--- config.mk ---
export PLATFORM = ihp-sg13g2
export DESIGN_NAME = debug_display_slave
export DESIGN_NICKNAME = d
export VERILOG_FILES = /design/src/rtl/debug_display_slave.sv
export SDC_FILE = /design/constraint.sdc
export NUM_CORES = 1
export LEC_CHECK = 0
export ABC_AREA = 1
export BUFFER_PORTS_ARGS = -buffer_cell sg13g2_buf_1
export CAP_MARGIN = 0
export CORE_UTILIZATION = 49
export DETAILED_ROUTE_END_ITERATION = 10
export PLACE_DENSITY = 0.77
export RECOVER_POWER = 50
export SYNTH_ARGS = -nofsm -noshare
export SYNTH_HDL_FRONTEND = slang
export SYNTH_SLANG_ARGS = --single-unit
--- constraint.sdc ---
create_clock -name clk -period 2.2 [get_ports clk]
set_input_delay 0.22 -clock clk [delete_from_list [all_inputs] [get_ports clk]]
set_output_delay 0.22 -clock clk [all_outputs]
set_load 0.01 [all_outputs]
--- src/rtl/debug_display_slave.sv ---
// Avalon-MM debug display slave: hex-encodes a 24-bit value onto six active-low
// seven-segment digits and drives an LED word. Optional digit blink: DEBUG_DISPLAY_BLINK_EN.
module debug_display_slave #(
  parameter int unsigned BLINK_DIV = 25000000,
  parameter logic [9:0]  LED_RESET = 10'h000
) (
  input  logic        clk,
  input  logic        reset,
  input  logic [1:0]  address,
  input  logic        read,
  input  logic        write,
  input  logic [31:0] writedata,
  output logic [31:0] readdata,
  output logic        readdatavalid,
  output logic [41:0] debug_seg_conduit,
  output logic [9:0]  debug_light_conduit
);

  typedef enum logic [1:0] {
    ADDR_VALUE  = 2'd0,
    ADDR_LEDS   = 2'd1,
    ADDR_CTRL   = 2'd2,
    ADDR_WCOUNT = 2'd3
  } reg_addr_e;

  logic [23:0] value_q, value_d;
  logic [9:0]  leds_q, leds_d;
  logic [5:0]  en_q, en_d;
  logic        lzb_q, lzb_d;
  logic [15:0] wcount_q, wcount_d;
  logic [31:0] rdata_q, rdata_d;
  logic        rvalid_q, rvalid_d;
  logic [41:0] seg_q, seg_d;
  logic [9:0]  light_q, light_d;

  logic [31:0] rd_mux;
  logic [5:0]  blink_mask;
  logic [5:0]  blink_off;
  logic [5:0]  lz_blank;
  logic        zero_run;
  logic        unused_wdata;

  // Out-of-range divider shows up as this named block in the elaborated hierarchy.
  if (BLINK_DIV < 2) begin : g_blink_div_too_small
  end

`ifdef DEBUG_DISPLAY_BLINK_EN
  logic [5:0]  blink_q, blink_d;
  logic [31:0] cnt_q, cnt_d;
  logic        phase_q, phase_d;

  always_comb begin
    cnt_d   = cnt_q + 32'd1;
    phase_d = phase_q;
    if (cnt_q == 32'(BLINK_DIV - 1)) begin
      cnt_d   = '0;
      phase_d = ~phase_q;
    end
  end

  always_ff @(posedge clk) begin
    if (reset) begin
      cnt_q   <= '0;
      phase_q <= 1'b0;
      blink_q <= '0;
    end else begin
      cnt_q   <= cnt_d;
      phase_q <= phase_d;
      blink_q <= blink_d;
    end
  end

  always_comb begin
    blink_d = blink_q;
    if (write && (address == ADDR_CTRL)) blink_d = writedata[13:8];
  end

  assign blink_mask = blink_q;
  assign blink_off  = blink_q & {6{phase_q}};
`else
  assign blink_mask = '0;
  assign blink_off  = '0;
`endif

  assign unused_wdata = ^writedata[31:24];

  always_comb begin
    rd_mux = '0;
    case (reg_addr_e'(address))
      ADDR_VALUE:  rd_mux = {8'h00, value_q};
      ADDR_LEDS:   rd_mux = {22'h0, leds_q};
      ADDR_CTRL:   rd_mux = {18'h0, blink_mask, 1'b0, lzb_q, en_q};
      ADDR_WCOUNT: rd_mux = {16'h0, wcount_q};
      default:     rd_mux = '0;
    endcase
  end

  // A write wins over a simultaneous read; the read is dropped with no valid pulse.
  always_comb begin
    value_d  = value_q;
    leds_d   = leds_q;
    en_d     = en_q;
    lzb_d    = lzb_q;
    wcount_d = wcount_q;
    rdata_d  = rdata_q;
    rvalid_d = 1'b0;
    if (write) begin
      case (reg_addr_e'(address))
        ADDR_VALUE: begin
          value_d  = writedata[23:0];
          wcount_d = wcount_q + 16'd1;
        end
        ADDR_LEDS:   leds_d = writedata[9:0];
        ADDR_CTRL: begin
          en_d  = writedata[5:0];
          lzb_d = writedata[6];
        end
        ADDR_WCOUNT: wcount_d = '0;
        default: ;
      endcase
    end else if (read) begin
      rvalid_d = 1'b1;
      rdata_d  = rd_mux;
    end
  end

  // Scan from HEX5 down to HEX1; HEX0 always shows its digit.
  always_comb begin
    zero_run = 1'b1;
    lz_blank = '0;
    for (int unsigned k = 0; k < 5; k++) begin
      if (value_q[4*(5-k) +: 4] != 4'h0) zero_run = 1'b0;
      lz_blank[5-k] = zero_run & lzb_q;
    end
  end

  function automatic logic [6:0] hex7(input logic [3:0] n);
    logic [6:0] s;
    case (n)
      4'h0: s = 7'h40;  4'h1: s = 7'h79;  4'h2: s = 7'h24;  4'h3: s = 7'h30;
      4'h4: s = 7'h19;  4'h5: s = 7'h12;  4'h6: s = 7'h02;  4'h7: s = 7'h78;
      4'h8: s = 7'h00;  4'h9: s = 7'h10;  4'hA: s = 7'h08;  4'hB: s = 7'h03;
      4'hC: s = 7'h46;  4'hD: s = 7'h21;  4'hE: s = 7'h06;  default: s = 7'h0E;
    endcase
    return s;
  endfunction

  always_comb begin
    seg_d   = '1;
    light_d = leds_q;
    for (int unsigned i = 0; i < 6; i++) begin
      if (!en_q[i] || lz_blank[i] || blink_off[i]) seg_d[41-7*i -: 7] = 7'h7F;
      else seg_d[41-7*i -: 7] = hex7(value_q[4*i +: 4]);
    end
  end

  always_ff @(posedge clk) begin
    if (reset) begin
      value_q  <= '0;
      leds_q   <= LED_RESET;
      en_q     <= 6'h3F;
      lzb_q    <= 1'b0;
      wcount_q <= '0;
      rdata_q  <= '0;
      rvalid_q <= 1'b0;
      seg_q    <= '1;
      light_q  <= '0;
    end else begin
      value_q  <= value_d;
      leds_q   <= leds_d;
      en_q     <= en_d;
      lzb_q    <= lzb_d;
      wcount_q <= wcount_d;
      rdata_q  <= rdata_d;
      rvalid_q <= rvalid_d;
      seg_q    <= seg_d;
      light_q  <= light_d;
    end
  end

  assign readdata            = rdata_q;
  assign readdatavalid       = rvalid_q;
  assign debug_seg_conduit   = seg_q;
  assign debug_light_conduit = light_q;

endmodule
**Yosys cells after proc, flatten, opt, wreduce, memory -nomap -nowiden**

Memory sizes are Yosys's and may differ from the RTL's. A register that Yosys moved wholly into a read port is not among the register bits.
Cells that the tools add are included.

- Word-level logic and storage cells: 62
- Output and inout port bits: 85
- Register bits after elaboration: 100
- Input port bits: 38
- Memories kept: 6
- Memory bits (read-only): 672

- Equal/unequal tests: 3
- Bitwise logic cells: 7
- Mux-type cells: 8
- Add/subtract/negate cells: 1
- Reductions and logical operators: 29

Memories:

| memory | depth | width | rd ports | clocked after Yosys merged registers in | write ports | line | text |
|---|---|---|---|---|---|---|---|
| (name not given) | 16 | 7 | 1 | 1 | 0 | 139 | `case (n)` |
| (name not given) | 16 | 7 | 1 | 1 | 0 | 139 |  |
| (name not given) | 16 | 7 | 1 | 1 | 0 | 139 |  |
| (name not given) | 16 | 7 | 1 | 1 | 0 | 139 |  |
| (name not given) | 16 | 7 | 1 | 1 | 0 | 139 |  |
| (name not given) | 16 | 7 | 1 | 1 | 0 | 139 |  |

Operator list:

| cell | count |
|---|---|
| $pmux 32 s4 | 1 |
| $pmux 16 s2 | 1 |
| $reduce_bool 4->1 | 5 |
| $add 16x1->16 const B | 1 |
| $reduce_or 2->1 | 7 |
| $reduce_and 2->1 | 5 |
| $mux 1 | 6 |
| $and 1x1->1 | 5 |
| $logic_not 1->1 | 5 |
| $logic_or 1x1->1 | 5 |
| $eq 2x2->1 const B | 2 |
| $eq 2x1->1 const B | 1 |
| $logic_not 2->1 | 1 |
| $not 1->1 | 2 |
| $reduce_bool 2->1 | 1 |

**Longest topological paths before layout**

Gate-level depths: netlist of run 1.

- Depth after elaboration: 9
- Depth in mapped cells: 10
- Depth with buffers taken out: 10

**Least setup slack after synthesis of run 1**

OpenSTA, ideal clock, no wires.

- Path type: reg-to-reg
- From: register wcount_q[1]
- To: register wcount_q[14]
- Arrival time: 1.225 ns
- Library setup time: 0.125 ns
- Buffers on the path: 0
- Path slack: 0.850 ns
- Data required time: 2.075 ns
- Clock period less this slack: 1.350 ns
- Cell stages (with the launch flop): 11
- Cell sequence: dfrbpq_1 nand2_2 nor3_2 nand4_1 nor3_2 nand3_1 nor3_2 nand2_1 nand2_1 nand3_1 a21oi_2

- Longest elaborated chain between the ends: 2

RTL lines:

| element | line | text |
|---|---|---|
| start: declaration | 30 | `logic [15:0] wcount_q, wcount_d;` |
| start signal: assignment | 173 | `wcount_q <= wcount_d;` |
| $add 16x1->16 | 111 | `wcount_d = wcount_q + 16'd1;` |
| $pmux 16 s2 | 108 | `case (reg_addr_e'(address))` |

Every way passes these cells.
A chain may end at the register's enable or synchronous reset.

**Worst setup path in the final report of run 1**

- From: register value_q[22]
- To: register seg_q[29] (netlist: debug_seg_conduit[29])

- Longest elaborated chain between the ends: 9

RTL lines:

| element | line | text |
|---|---|---|
| start: declaration | 26 | `logic [23:0] value_q, value_d;` |
| start signal: assignment | 169 | `value_q <= value_d;` |
| $reduce_bool 4->1 | 132 | `if (value_q[4*(5-k) +: 4] != 4'h0) zero_run = 1'b0;` |
| $mux 1 (5 in series) | 132 |  |
| $and 1x1->1 | 133 | `lz_blank[5-k] = zero_run & lzb_q;` |
| $logic_or 1x1->1 | 152 | `if (!en_q[i] \|\| lz_blank[i] \|\| blink_off[i]) seg_d[41-7*i -: 7] = 7'h7F;` |
| $reduce_or 2->1 (no line) | n/a |  |
| end: declaration | 33 | `logic [41:0] seg_q, seg_d;` |

Every way passes these cells.

==> summary.txt, run 1 <==
Route
  – DRT iter0 DRCs: 287
  – Vias/cell: between 5 and 6
  – Metal2 Wirelength: 12.4 mm
  – Routed WL per cell: 22.1 um
  – DR top layer: Metal4
  – DRC errors left: 0
  – DR pass1 iterations: 4
  – Routed WL: around 22 mm
  – Detail Route Antenna Nets: 0
  – Metal4 Wirelength: 857 um
  – Metal3 wire length: 9.25 mm
  – Vias post-DR: roughly 5600

Placed design
  – Final GP Congestion: 0.508
  – PortBufs: between 100 and 150
  – Post-DP HPWL: 17.5 mm
  – Pre-CTS WS: 0.364 ns

Timing
  – RSZ-0062 raised after global routing: false
  – Worst-Margin Slew: 0.408 ns
  – Total Neg Setup Slack: 0 ns
  – Slew headroom: 83.7%
  – Max-slew violations: 0
  – Fin crit period: approximately 1.9 ns
  – Final Cycle Share: 85.3%
  – FMAX: roughly 0.53 GHz
  – Setup ws final: 0.323 ns
  – Final Hold Fails: 0
  – Max-fanout violation count: 1
  – Setup violations, final: 0
  – Clk_skew: 0.0249 ns

CTS
  – Later-pin clock latency in the skew report: 0.38 ns
  – CTS H-Tree Depth: 5
  – CTS sink cnt: 134
  – CTS Buffer Depth: 3
  – CTS tree: done
  – Clock-pin transition on the worst setup and hold timing paths: about 0.020 ns
  – Clock buffer count from CTS: between 40 and 50
  – CTS root buf: buf_8
  – PostCTS Resize Cnt: 0

Pwr
  – Pleak: 0.604 uW
  – Reg power frac: between 50 and 60%
  – Power share of the combinational group: under 10%
  – Clock power frac: 44.4%
  – Sw Ratio: between 15 and 20%
  – Peak VDD IR: 5.66 mV
  – Pint: between 5000 and 6000 uW
  – Power per cell area: around 470 nW/um2
  – NetSw: 1170 uW

Finish
  – Fraction of layout cells with a size suffix above 1: 5.30%
  – Area occupied by multi-input gates: 4030 um2
  – Final nets: about 1100
  – ANT cells: 0
  – FILL cells: 1199
  – P&R area growth vs syn: 28.4%
  – FF+latch area: 6560 um2

Worst hold path
  – HP Start: reset
  – Hold path cells: 2
  – Hold Crit Class: in2reg
  – Hold Path End: readdata[11]$_SDFFE_PP0P_

Floorplan
  – Die X: 188 um
  – Row count: 40
  – Core ar.: 23100 um2
  – Tap cells: 0
  – Die height: around 190 um
  – Starting density of the core: 49.7%
  – Io pins: 123
  – Die area: 35300 um2

Worst setup path
  – Reg2Reg Setup Slack: 0.32 ns
  – R2R depth: 8
  – Crit path DAT: 2.11 ns
  – Worst reg2reg path endpoint: debug_seg_conduit[29]$_SDFF_PP1_
  – CP Data Required Time: around 2.4 ns
  – Worst Setup End Kind: flop
  – Critical path's top delay family: simple AND/OR/NAND/NOR gates
  – Worst Path Buf+Inv: 1
  – Critical Path Start Type: flop
  – Crit Path Max Fanout: 8
  – WS Path Type: reg2reg
  – Crit-path cells: inv_1 > nand2_1 > nor3_1 > nand4_1 > nor3_1 > nand4_1 > or4_1 > nand3_1
  – Reg2reg start: value_q[22]$_SDFFE_PP0P_
  – Crit-path max cell delay: 0.32 ns
  – CP max stage cell: or4_1

Synthesis
  – Count of state elements after synthesis: 134
  – Mapped Cells: 726
  – Unique masters post-synth: 29
  – Mapped Area: around 11000 um2
  – Ys Warns: 1
  – Syn Area/Cell: between 15 and 20 um2
  – Seq/Total Area, Yosys: 57.2%

Run
  – Max-Cap Viols: 0

Global route
  – Total track usage: around 8.6%
  – First-pass GRT wire length: 35.3 mm
  – GRT Residual Overflow: 0
  – Initial antenna violation count: 0
  – Largest net degree at the start of global routing: 17
  – Vias in the first global route: around 5500

Outcome
  – Failing checks: fanout limit
  – Status: finished, violations left
state kept, by name (all words and copies together), names as in the netlist:
name / flops
readdatavalid: 1
lzb_q: 1
debug_light_conduit: 10
wcount_q: 16
debug_seg_conduit: 42
en_q: 6
leds_q: 10
value_q: 24
readdata: 24
timing repair:
action                    4_1_cts  5_1_grt
hold endpoints to repair        0        1
setup buffers                   0        0
hold buffers                    0        1
worst max path at each step:
stage / start / to / slack (ns) / cells after the start
after floorplan: wcount_q[1]$_SDFFE_PP0P_ / wcount_q[14]$_SDFFE_PP0P_ / 0.85 / 10
after global placement: value_q[22]$_SDFFE_PP0P_ / debug_seg_conduit[33]$_SDFF_PP1_ / 0.43 / 8
after detailed placement: value_q[22]$_SDFFE_PP0P_ / debug_seg_conduit[30]$_SDFF_PP1_ / 0.36 / 8
after CTS: value_q[22]$_SDFFE_PP0P_ / debug_seg_conduit[29]$_SDFF_PP1_ / 0.32 / 8
after global routing: value_q[22]$_SDFFE_PP0P_ / debug_seg_conduit[29]$_SDFF_PP1_ / 0.1 / 8
final: value_q[22]$_SDFFE_PP0P_ / debug_seg_conduit[29]$_SDFF_PP1_ / 0.32 / 8
layer usage:
layer,track usage (%),vias up
Metal5,0,-
Metal4,0,0
Metal3,12.6,158
Metal2,23.1,2476
Metal1,-,2985
cell usage after synthesis:
master      n  share of area [%]
a21o_1      2               0.22
a21oi_1    79                6.2
a21oi_2     1               0.13
a221oi_1    6               0.76
a22oi_1    30                2.8
and2_1      3               0.24
and3_1      3               0.33
buf_1      50                3.2
buf_2       2               0.16
buf_4       1               0.13
dfrbpq_1  134                 57
inv_1      85                4.0
nand2_1    71                4.5
nand2_2     1              0.095
nand2b_1    5               0.40
nand3_1    33                2.6
nand3b_1    6               0.66
nand4_1     6               0.57
nor2_1     70                4.4
nor2b_1     7               0.55
nor3_1     14                1.1
nor3_2      3               0.43
nor4_1      3               0.28
o21ai_1   104                8.2
or2_1       2               0.16
or4_1       1               0.13
tiehi       1              0.063
tielo       1              0.063
xnor2_1     2               0.25
kinds of logic (layout without fill, tap and decap cells):
logic type	Yosys count	after routing	synth area share [%]
buffers and inverters	138	290	7.48
flip-flops	134	134	57.2
AND/OR/NAND/NOR	228	228	16.5
AO/OA/AOI/OAI	222	222	18.4
other	2	142	0.127
XOR/XNOR	2	2	0.253
metrics by stage:
stage	utilization (%)	total power (uW)	cell area [um2]	hold slack, ns	cells
global route	63.8	7070	14700	0.000878	1018
floorplan	-	3690	12500	0.261	866
global placement	57.1	3820	13200	0.282	962
finish	63.8	6850	14700	0.0468	1018
CTS	63.7	6880	14700	0.0173	1017
detailed placement	57.1	3830	13200	0.284	962
worst register-to-register path, stage by stage, from the launching register on:
cell and delay [ns]:
dfrbpq_1 0.21, inv_1 0.14, nand2_1 0.13, nor3_1 0.19, nand4_1 0.20, nor3_1 0.19, nand4_1 0.29, or4_1 0.32
nand3_1 0.06
layout make-up:
class | count | share of cell area (%)
Clock buffer | 49 | 10.2
Clock inverter | 6 | 0.222
Inverter | 85 | 3.14
Multi-Input combinational cell | 452 | 27.4
Sequential cell | 134 | 44.6
Tie cell | 142 | 7.00
Timing Repair Buffer | 150 | 7.45
power groups by stage:
stage                     logic, uW  clock network (uW)  registers [uW]
after floorplan                 221                   0            3470
after global placement          349                   0            3470
after detailed placement        354                   0            3470
after CTS                       356                3080            3450
after global routing            406                3210            3460
final                           358                3040            3450
cells in the final DEF, fill, tap and decap left out, drive strengths merged, types with 7 or more instances in the layout:
master | netlist | routed
buf | 53 | 198
dfrbpq | 134 | 134
tiehi | 1 | 134
o21ai | 104 | 104
inv | 85 | 91
a21oi | 80 | 80
nand2 | 72 | 72
nor2 | 70 | 70
nand3 | 33 | 33
a22oi | 30 | 30
nor3 | 17 | 17
tielo | 1 | 8
nor2b | 7 | 7
(Power assumes the default switching activity.)
==> inputs of run 2 (changes only) <==
==> constraint.sdc (replaced) <==
create_clock -name clk -period 2.4 [get_ports clk]
set_input_delay 0.24 -clock clk [delete_from_list [all_inputs] [get_ports clk]]
set_output_delay 0.24 -clock clk [all_outputs]
set_load 0.01 [all_outputs]
==> run 2 against run 1 <==
  * The run still ends with fanout limit unresolved
  * Power decreased by 8.3%
  * Sequential share of layout area grew 0.13 points
  * Clock skew shrank 0.012 ns
  * Combinational power down 8.9%
  * Worst hold slack gained 0.0080 ns
  * Maximum frequency is 6.9% higher
  * Clock power shrank 8.2%
  * Setup slack better by 0.32 ns
  * Final area fell by 0.30%
  * Non-clock buffer count is 5 lower
  * Final cell count shrank 0.49%
  * Register-to-register slack improved by 0.32 ns
  * Critical endpoint is now debug_seg_conduit[34]$_SDFF_PP1_
==> summary.txt, run 2 (synthesis results as in run 1) <==
Outcome
  – Status: finished, violations left
  – Failing checks: fanout limit

CTS
  – Later-pin clock latency in the skew report: 0.37 ns (about the same)
  – CTS Buffer Depth: 3 (unchanged)
  – CTS sink cnt: 134 (unchanged)
  – CTS root buf: buf_8
  – CTS tree: done
  – PostCTS Resize Cnt: 0 (unchanged)
  – CTS H-Tree Depth: 5 (unchanged)
  – Post-CTS Setup Inserts: 0 (unchanged)
  – CTS Hold Bufs: 0 (unchanged)
  – Clock buffer count from CTS: 49 (unchanged)
  – Clock-pin transition on the worst setup and hold timing paths: 0.03 ns (about the same)

Finish
  – Max reg flops: 42 (unchanged)
  – P&R area growth vs syn: 28.0%
  – FILL cells: 1180 (-1.6%)
  – Fraction of layout cells with a size suffix above 1: 5.43% (+0.12 points)
  – ANT cells: 0 (unchanged)
  – Commonest non-fill, non-tap cell in the layout: buf_1
  – Area occupied by multi-input gates: 4030 um2 (unchanged)
  – FF+latch area: 6560 um2 (unchanged)
  – Most frequent cells in the layout: buf_1 (144), dfrbpq_1 (134), tiehi (134), o21ai_1 (104), inv_1 (91)
  – Final core occ: 63.6% (-0.19 points)
  – Final nets: 1047 (-0.48%)

Placed design
  – Final GP Congestion: 0.511 (+0.41%)
  – PortBufs: 106 (unchanged)
  – Post-DP HPWL: 17.4 mm (-0.54%)

Worst setup path
  – CP max stage cell: or4_1
  – CP Data Required Time: 2.64 ns (+0.20 ns)
  – WS Path Type: reg2reg
  – Crit-path max cell delay: 0.30 ns (-0.02 ns)
  – Crit path DAT: 2.00 ns (-0.11 ns)
  – Critical Path Start Type: flop
  – R2R depth: 8 (unchanged)
  – Worst Setup End Kind: flop
  – Crit Path Max Fanout: 8 (unchanged)
  – Reg2Reg Setup Slack: 0.65 ns (+0.32 ns)
  – Critical path's top delay family: simple AND/OR/NAND/NOR gates
  – Levels on crit path: 8 (unchanged)
  – Worst Path Buf+Inv: 1 (unchanged)
  – Crit-path cells: inv_1 > nand2_1 > nor3_1 > nand4_1 > nor3_1 > nand4_1 > or4_1 > nand3_1

Floorplan
  – Die area: 35300 um2 (unchanged)
  – Io pins: 123 (unchanged)
  – Row count: 40 (unchanged)
  – Tap cells: 0 (unchanged)
  – Die X: 188 um (unchanged)
  – Die height: 188 um (unchanged)
  – Core ar.: 23100 um2 (unchanged)
  – Starting density of the core: 49.7% (unchanged)

Run
  – Max-Cap Viols: 0 (unchanged)

Route
  – Routed WL: 22.8 mm (+1.5%)
  – Metal2 Wirelength: 12.2 mm (-1.6%)
  – DRC errors left: 0 (unchanged)
  – Metal3 wire length: 9.24 mm (about the same)
  – Detail Route Antenna Nets: 0 (unchanged)
  – Vias post-DR: 5628 (+0.16%)
  – DR top layer: Metal5
  – DR pass1 iterations: 5 (+1)
  – Vias/cell: 5.56 (+0.65%)
  – Routed WL per cell: 22.5 um (+2.0%)
  – Metal4 Wirelength: 1.37 mm (+59%)
  – DRT iter0 DRCs: 425 (+48%)

Timing
  – Setup violations, final: 0 (unchanged)
  – Final Hold Fails: 0 (unchanged)
  – RSZ-0062 raised after global routing: false
  – Final Cycle Share: 73.1% (-12 points)
  – FMAX: 0.570 GHz (+6.9%)
  – Clk_skew: 0.0126 ns (-0.0123 ns)
  – Total Neg Setup Slack: 0 ns (unchanged)
  – Max-fanout violation count: 1 (unchanged)
  – Slew headroom: 82.2% (-1.5 points)
  – Worst-Margin Slew: 0.447 ns (+0.0387 ns)
  – Fin crit period: 1.75 ns (-0.122 ns)
  – Max-slew violations: 0 (unchanged)

Worst hold path
  – Hold path cells: 3 (+1)
  – Hold Crit Class: in2reg

Global route
  – GRT Residual Overflow: 0 (unchanged)
  – Total track usage: 8.87% (+0.25 points)
  – Initial antenna violation count: 0 (unchanged)
  – Largest net degree at the start of global routing: 17 (unchanged)
  – First-pass GRT wire length: 36.1 mm (+2.1%)
  – Vias in the first global route: 5469 (-0.24%)

Pwr
  – Peak VDD IR: 13.4 mV (+140%)
  – Pleak: 0.610 uW (+0.98%)
  – Power per cell area: 428 nW/um2 (-8.0%)
[run 2: changes by cell type in the layout (fill, tap and decap cells not counted)]
cell | previous run | this run
dlygate4sd3_1 | 1 | 0
buf_2 | 0 | 1
buf_1 | 149 | 144
[run 2: per-stage QoR]
| stage | std cells | hold WS [ns] | power, uW | area, um2 | setup WS [ns] |
|---|---|---|---|---|---|
| 6_report | 1013 | 0.0548 | 6280 | 14700 | 0.645 |
| 5_1_grt | 1013 | 0.0201 | 6480 | 14700 | 0.340 |
| 4_1_cts | 1013 | 0.0341 | 6310 | 14700 | 0.542 |
| 3_5_place_dp | 958 | 0.286 | 3510 | 13100 | 0.565 |
| 3_3_place_gp | 958 | 0.282 | 3500 | 13100 | 0.629 |
| 2_1_floorplan | 866 | 0.261 | 3390 | 12500 | 1.05 |
[run 2: layer usage]
| layer | up-vias | global-route usage [%] |
|---|---|---|
| Metal5 | - | 0 |
| Metal4 | 4 | 0.364 |
| Metal3 | 201 | 12.6 |
| Metal2 | 2451 | 23.9 |
| Metal1 | 2972 | - |
[run 2: final cells by class]
class,instances,area share (%)
clock buffer,49,10.2
sequential,134,44.7
clock inverter,6,0.222
multi-input combinational,452,27.5
inverter,85,3.15
tie,142,7.02
timing repair buffer,145,7.18
[run 2: final timing paths]
| path | startpoint | to |
|---|---|---|
| setup / recovery | value_q[22]$_SDFFE_PP0P_ | debug_seg_conduit[34]$_SDFF_PP1_ |
| hold / removal | writedata[16] | value_q[16]$_SDFFE_PP0P_ |
| setup reg to reg | value_q[22]$_SDFFE_PP0P_ | debug_seg_conduit[34]$_SDFF_PP1_ |
| hold reg to reg | leds_q[4]$_SDFFE_PP0P_ | debug_light_conduit[4]$_SDFF_PP0_ |
[run 2: tightest hold or removal path, cell delays in order]
cell,delay [ns]
buf_1,0.07
inv_1,0.03
a21oi_1,0.05
[run 2: where the power goes]
| group | internal [uW] | switching [uW] | total [uW] |
|---|---|---|---|
| combinational | 102 | 224 | 326 |
| sequential | 3120 | 40.2 | 3160 |
| clock | 1980 | 813 | 2790 |
| total | 5200 | 1080 | 6280 |
==> inputs of run 3 (changes only) <==
--- a/config.mk
+++ b/config.mk
@@ -5,12 +5,12 @@
 export SDC_FILE = /design/constraint.sdc
 export NUM_CORES = 1
 export LEC_CHECK = 0
-export ABC_AREA = 1
+export ABC_AREA = 0
 export BUFFER_PORTS_ARGS = -buffer_cell sg13g2_buf_1
 export CAP_MARGIN = 0
 export CORE_UTILIZATION = 49
 export DETAILED_ROUTE_END_ITERATION = 10
-export PLACE_DENSITY = 0.77
+export PLACE_DENSITY = 0.76
 export RECOVER_POWER = 50
 export SYNTH_ARGS = -nofsm -noshare
 export SYNTH_HDL_FRONTEND = slang
==> constraint.sdc (replaced) <==
create_clock -name clk -period 1.65 [get_ports clk]
set_input_delay 0.165 -clock clk [delete_from_list [all_inputs] [get_ports clk]]
set_output_delay 0.165 -clock clk [all_outputs]
set_load 0.01 [all_outputs]
==> run 3 against run 2 <==
  * Utilization increased by 0.41 points
  * Largest power group unchanged
  * Final cell count increased by 12%
  * Clock-buffer cell count unchanged
  * Critical path type unchanged
  * The flow still finishes with violations (fanout limit)
  * Die area increased by 10%
==> summary.txt, run 3 <==
Outcome
  – Status: finished, violations left
  – Failing checks: fanout limit

CTS
  – CTS Buffer Depth: 3 (unchanged)
  – Clock buffer count from CTS: 49 (unchanged)
  – CTS root buf: buf_8
  – PostCTS Resize Cnt: 0 (unchanged)
  – Clock-pin transition on the worst setup and hold timing paths: 0.03 ns (about the same)
  – CTS tree: done
  – CTS sink cnt: 134 (unchanged)
  – Later-pin clock latency in the skew report: 0.37 ns (about the same)
  – CTS H-Tree Depth: 5 (unchanged)

Global route
  – Largest net degree at the start of global routing: 17 (unchanged)
  – Vias in the first global route: 6273 (+15%)
  – First-pass GRT wire length: 40.0 mm (+11%)
  – GRT Residual Overflow: 0 (unchanged)
  – Initial antenna violation count: 0 (unchanged)
  – Total track usage: 8.83% (-0.038 points)

Worst setup path
  – Crit Path Max Fanout: 8 (unchanged)
  – Crit-path cells: nand4_1 > buf_1 > nor2_1 > mux2_1 > a21oi_1
  – WS Path Type: reg2reg
  – CP Data Required Time: 1.89 ns (-0.75 ns)
  – Worst Path Buf+Inv: 1 (unchanged)
  – Crit-path max cell delay: 0.32 ns (+0.02 ns)
  – Crit path DAT: 1.56 ns (-0.44 ns)
  – CP max stage cell: nand4_1
  – Critical Path Start Type: flop
  – Worst Setup End Kind: flop
  – Critical path's top delay family: simple AND/OR/NAND/NOR gates

Floorplan
  – Die X: 197 um (+4.9%)
  – Tap cells: 0 (unchanged)
  – Die height: 197 um (+4.9%)
  – Die area: 38900 um2 (+10%)
  – Core ar.: 25700 um2 (+11%)
  – Starting density of the core: 50.2% (+0.54 points)
  – Row count: 42 (+5.0%)
  – Io pins: 123 (unchanged)

Placed design
  – Pre-CTS WS: 0.360 ns (-0.205 ns)
  – Post-placement cell area: 14500 um2 (+11%)
  – PortBufs: 106 (unchanged)
  – Post-DP HPWL: 19.1 mm (+9.7%)
  – Final GP Congestion: 0.468 (-8.4%)

Worst hold path
  – Hold Crit Class: in2reg

Pwr
  – Total power: 9110 uW (+45%)
  – Pleak: 0.674 uW (+11%)
  – Peak VDD IR: 12.4 mV (-7.6%)
  – Power per cell area: 554 nW/um2 (+30%)

Route
  – DRC errors left: 0 (unchanged)
  – Routed WL: 25.5 mm (+12%)
  – DRT iter0 DRCs: 377 (-11%)
  – DR pass1 iterations: 4 (-1)
  – Vias/cell: 5.58 (+0.41%)
  – Routed WL per cell: 22.5 um (+0.12%)
  – Detail Route Antenna Nets: 0 (unchanged)
  – Vias post-DR: 6304 (+12%)

Timing
  – Setup ws final: 0.331 ns (-0.314 ns)
  – FMAX: 0.758 GHz (+33%)
  – Max-slew violations: 0 (unchanged)
  – Max-fanout violation count: 1 (unchanged)
  – Setup violations, final: 0 (unchanged)
  – Fin crit period: 1.32 ns (-0.436 ns)
  – Final Hold Fails: 0 (unchanged)
  – Slew headroom: 83.7% (+1.6 points)
  – Worst-Margin Slew: 0.408 ns (-0.0391 ns)
  – RSZ-0062 raised after global routing: false
  – Total Neg Setup Slack: 0 ns (unchanged)
  – Hold Slack: 0.0229 ns (-0.0319 ns)
  – Clk_skew: 0.00616 ns (-0.00649 ns)
  – Final Cycle Share: 79.9% (+6.8 points)

Synthesis
  – Post-synth top area share: 50.9% (-6.4 points)
  – Ys Warns: 1 (unchanged)
  – Most common library cells after synthesis: dfrbpq_1 (134), nand2_1 (129), a21oi_1 (80), o21ai_1 (59), buf_1 (56)
  – Prevailing post-synth register cell: dfrbpq_1
  – Unique masters post-synth: 37 (+28%)
  – Mapped Cells: 810 (+12%)
  – Count of state elements after synthesis: 134 (unchanged)
  – Mapped Area: 12900 um2 (+12%)
  – Syn Area/Cell: 15.9 um2 (+0.82%)
  – Count leader, synth: dfrbpq_1
  – Area contributors post-synth: dfrbpq_1 (51%), nand2_1 (7.3%), a21oi_1 (5.6%)
  – Seq/Total Area, Yosys: 50.9% (-6.4 points)
  – Area leader, netlist: dfrbpq_1

Run
  – Max-Cap Viols: 0 (unchanged)

Finish
  – FILL cells: 1314 (+11%)
  – Final nets: 1164 (+11%)
  – P&R area growth vs syn: 27.4%
  – Fraction of layout cells with a size suffix above 1: 4.87% (-0.56 points)
  – Max reg flops: 42 (unchanged)
  – ANT cells: 0 (unchanged)
  – Finished layout cell area: 16400 um2 (+12%)
  – Most frequent cells in the layout: buf_1 (186), dfrbpq_1 (134), tiehi (134), nand2_1 (130), a21oi_1 (80)
  – Commonest non-fill, non-tap cell in the layout: buf_1
-- run 3: tightest hold or removal path, stage by stage --
cell and delay, ns:
buf_1 0.09, nand2_1 0.05, a21oi_1 0.05
-- run 3: layout make-up --
class	instances	area, um2	share of cell area, %
Sequential cell	134	6560	39.9
Multi-Input combinational cell	562	5430	33.0
Timing Repair Buffer	210	1730	10.5
Clock buffer	49	1500	9.15
Tie cell	142	1030	6.27
Inverter	27	149	0.905
Clock inverter	6	32.7	0.199
-- run 3: what timing repair did --
action	in CTS	in global routing
endpoints found under the setup margin	0	0
endpoints found under the hold margin	27	1
setup buffers	0	0
hold buffers	22	1
-- run 3: worst paths after layout --
path,startpoint,end,slack (ns),cells after the start
worst min register to register,leds_q[1]$_SDFFE_PP0P_,debug_light_conduit[1]$_SDFF_PP0_,0.30,1
worst min-delay path,writedata[2],leds_q[2]$_SDFFE_PP0P_,0.02,3
worst max register to register,wcount_q[1]$_SDFFE_PP0P_,wcount_q[8]$_SDFFE_PP0P_,0.33,5
worst max-delay path,wcount_q[1]$_SDFFE_PP0P_,wcount_q[8]$_SDFFE_PP0P_,0.33,5
-- run 3: cells by family after synthesis --
logic type | synth area share [%]
and+or+nand+nor | 24.0
AOI/OAI and AO/OA | 13.5
DFF | 50.9
buffers and inverters | 6.89
muxes | 4.18
xor gates and xnor gates | 0.450
other | 0.113
-- run 3: through the flow --
stage	utilization [%]	instances
floorplan	-	950
global placement	56.6	1052
detailed placement	56.6	1052
global route	64.0	1130
CTS	64.0	1129
finish	64.0	1130
-- run 3: metal layers --
metal   wire [um]  track usage, %  up-vias
Metal3      10700            13.3      150
Metal5         16               0        -
Metal4        832           0.148        3
Metal2      13900            23.0     2790
Metal1          -               -     3361
-- run 3: where the power goes --
| group | internal, uW | switching [uW] | total (uW) |
|---|---|---|---|
| combinational | 211 | 318 | 528 |
| clock | 2880 | 1160 | 4040 |
| sequential | 4500 | 45.0 | 4550 |
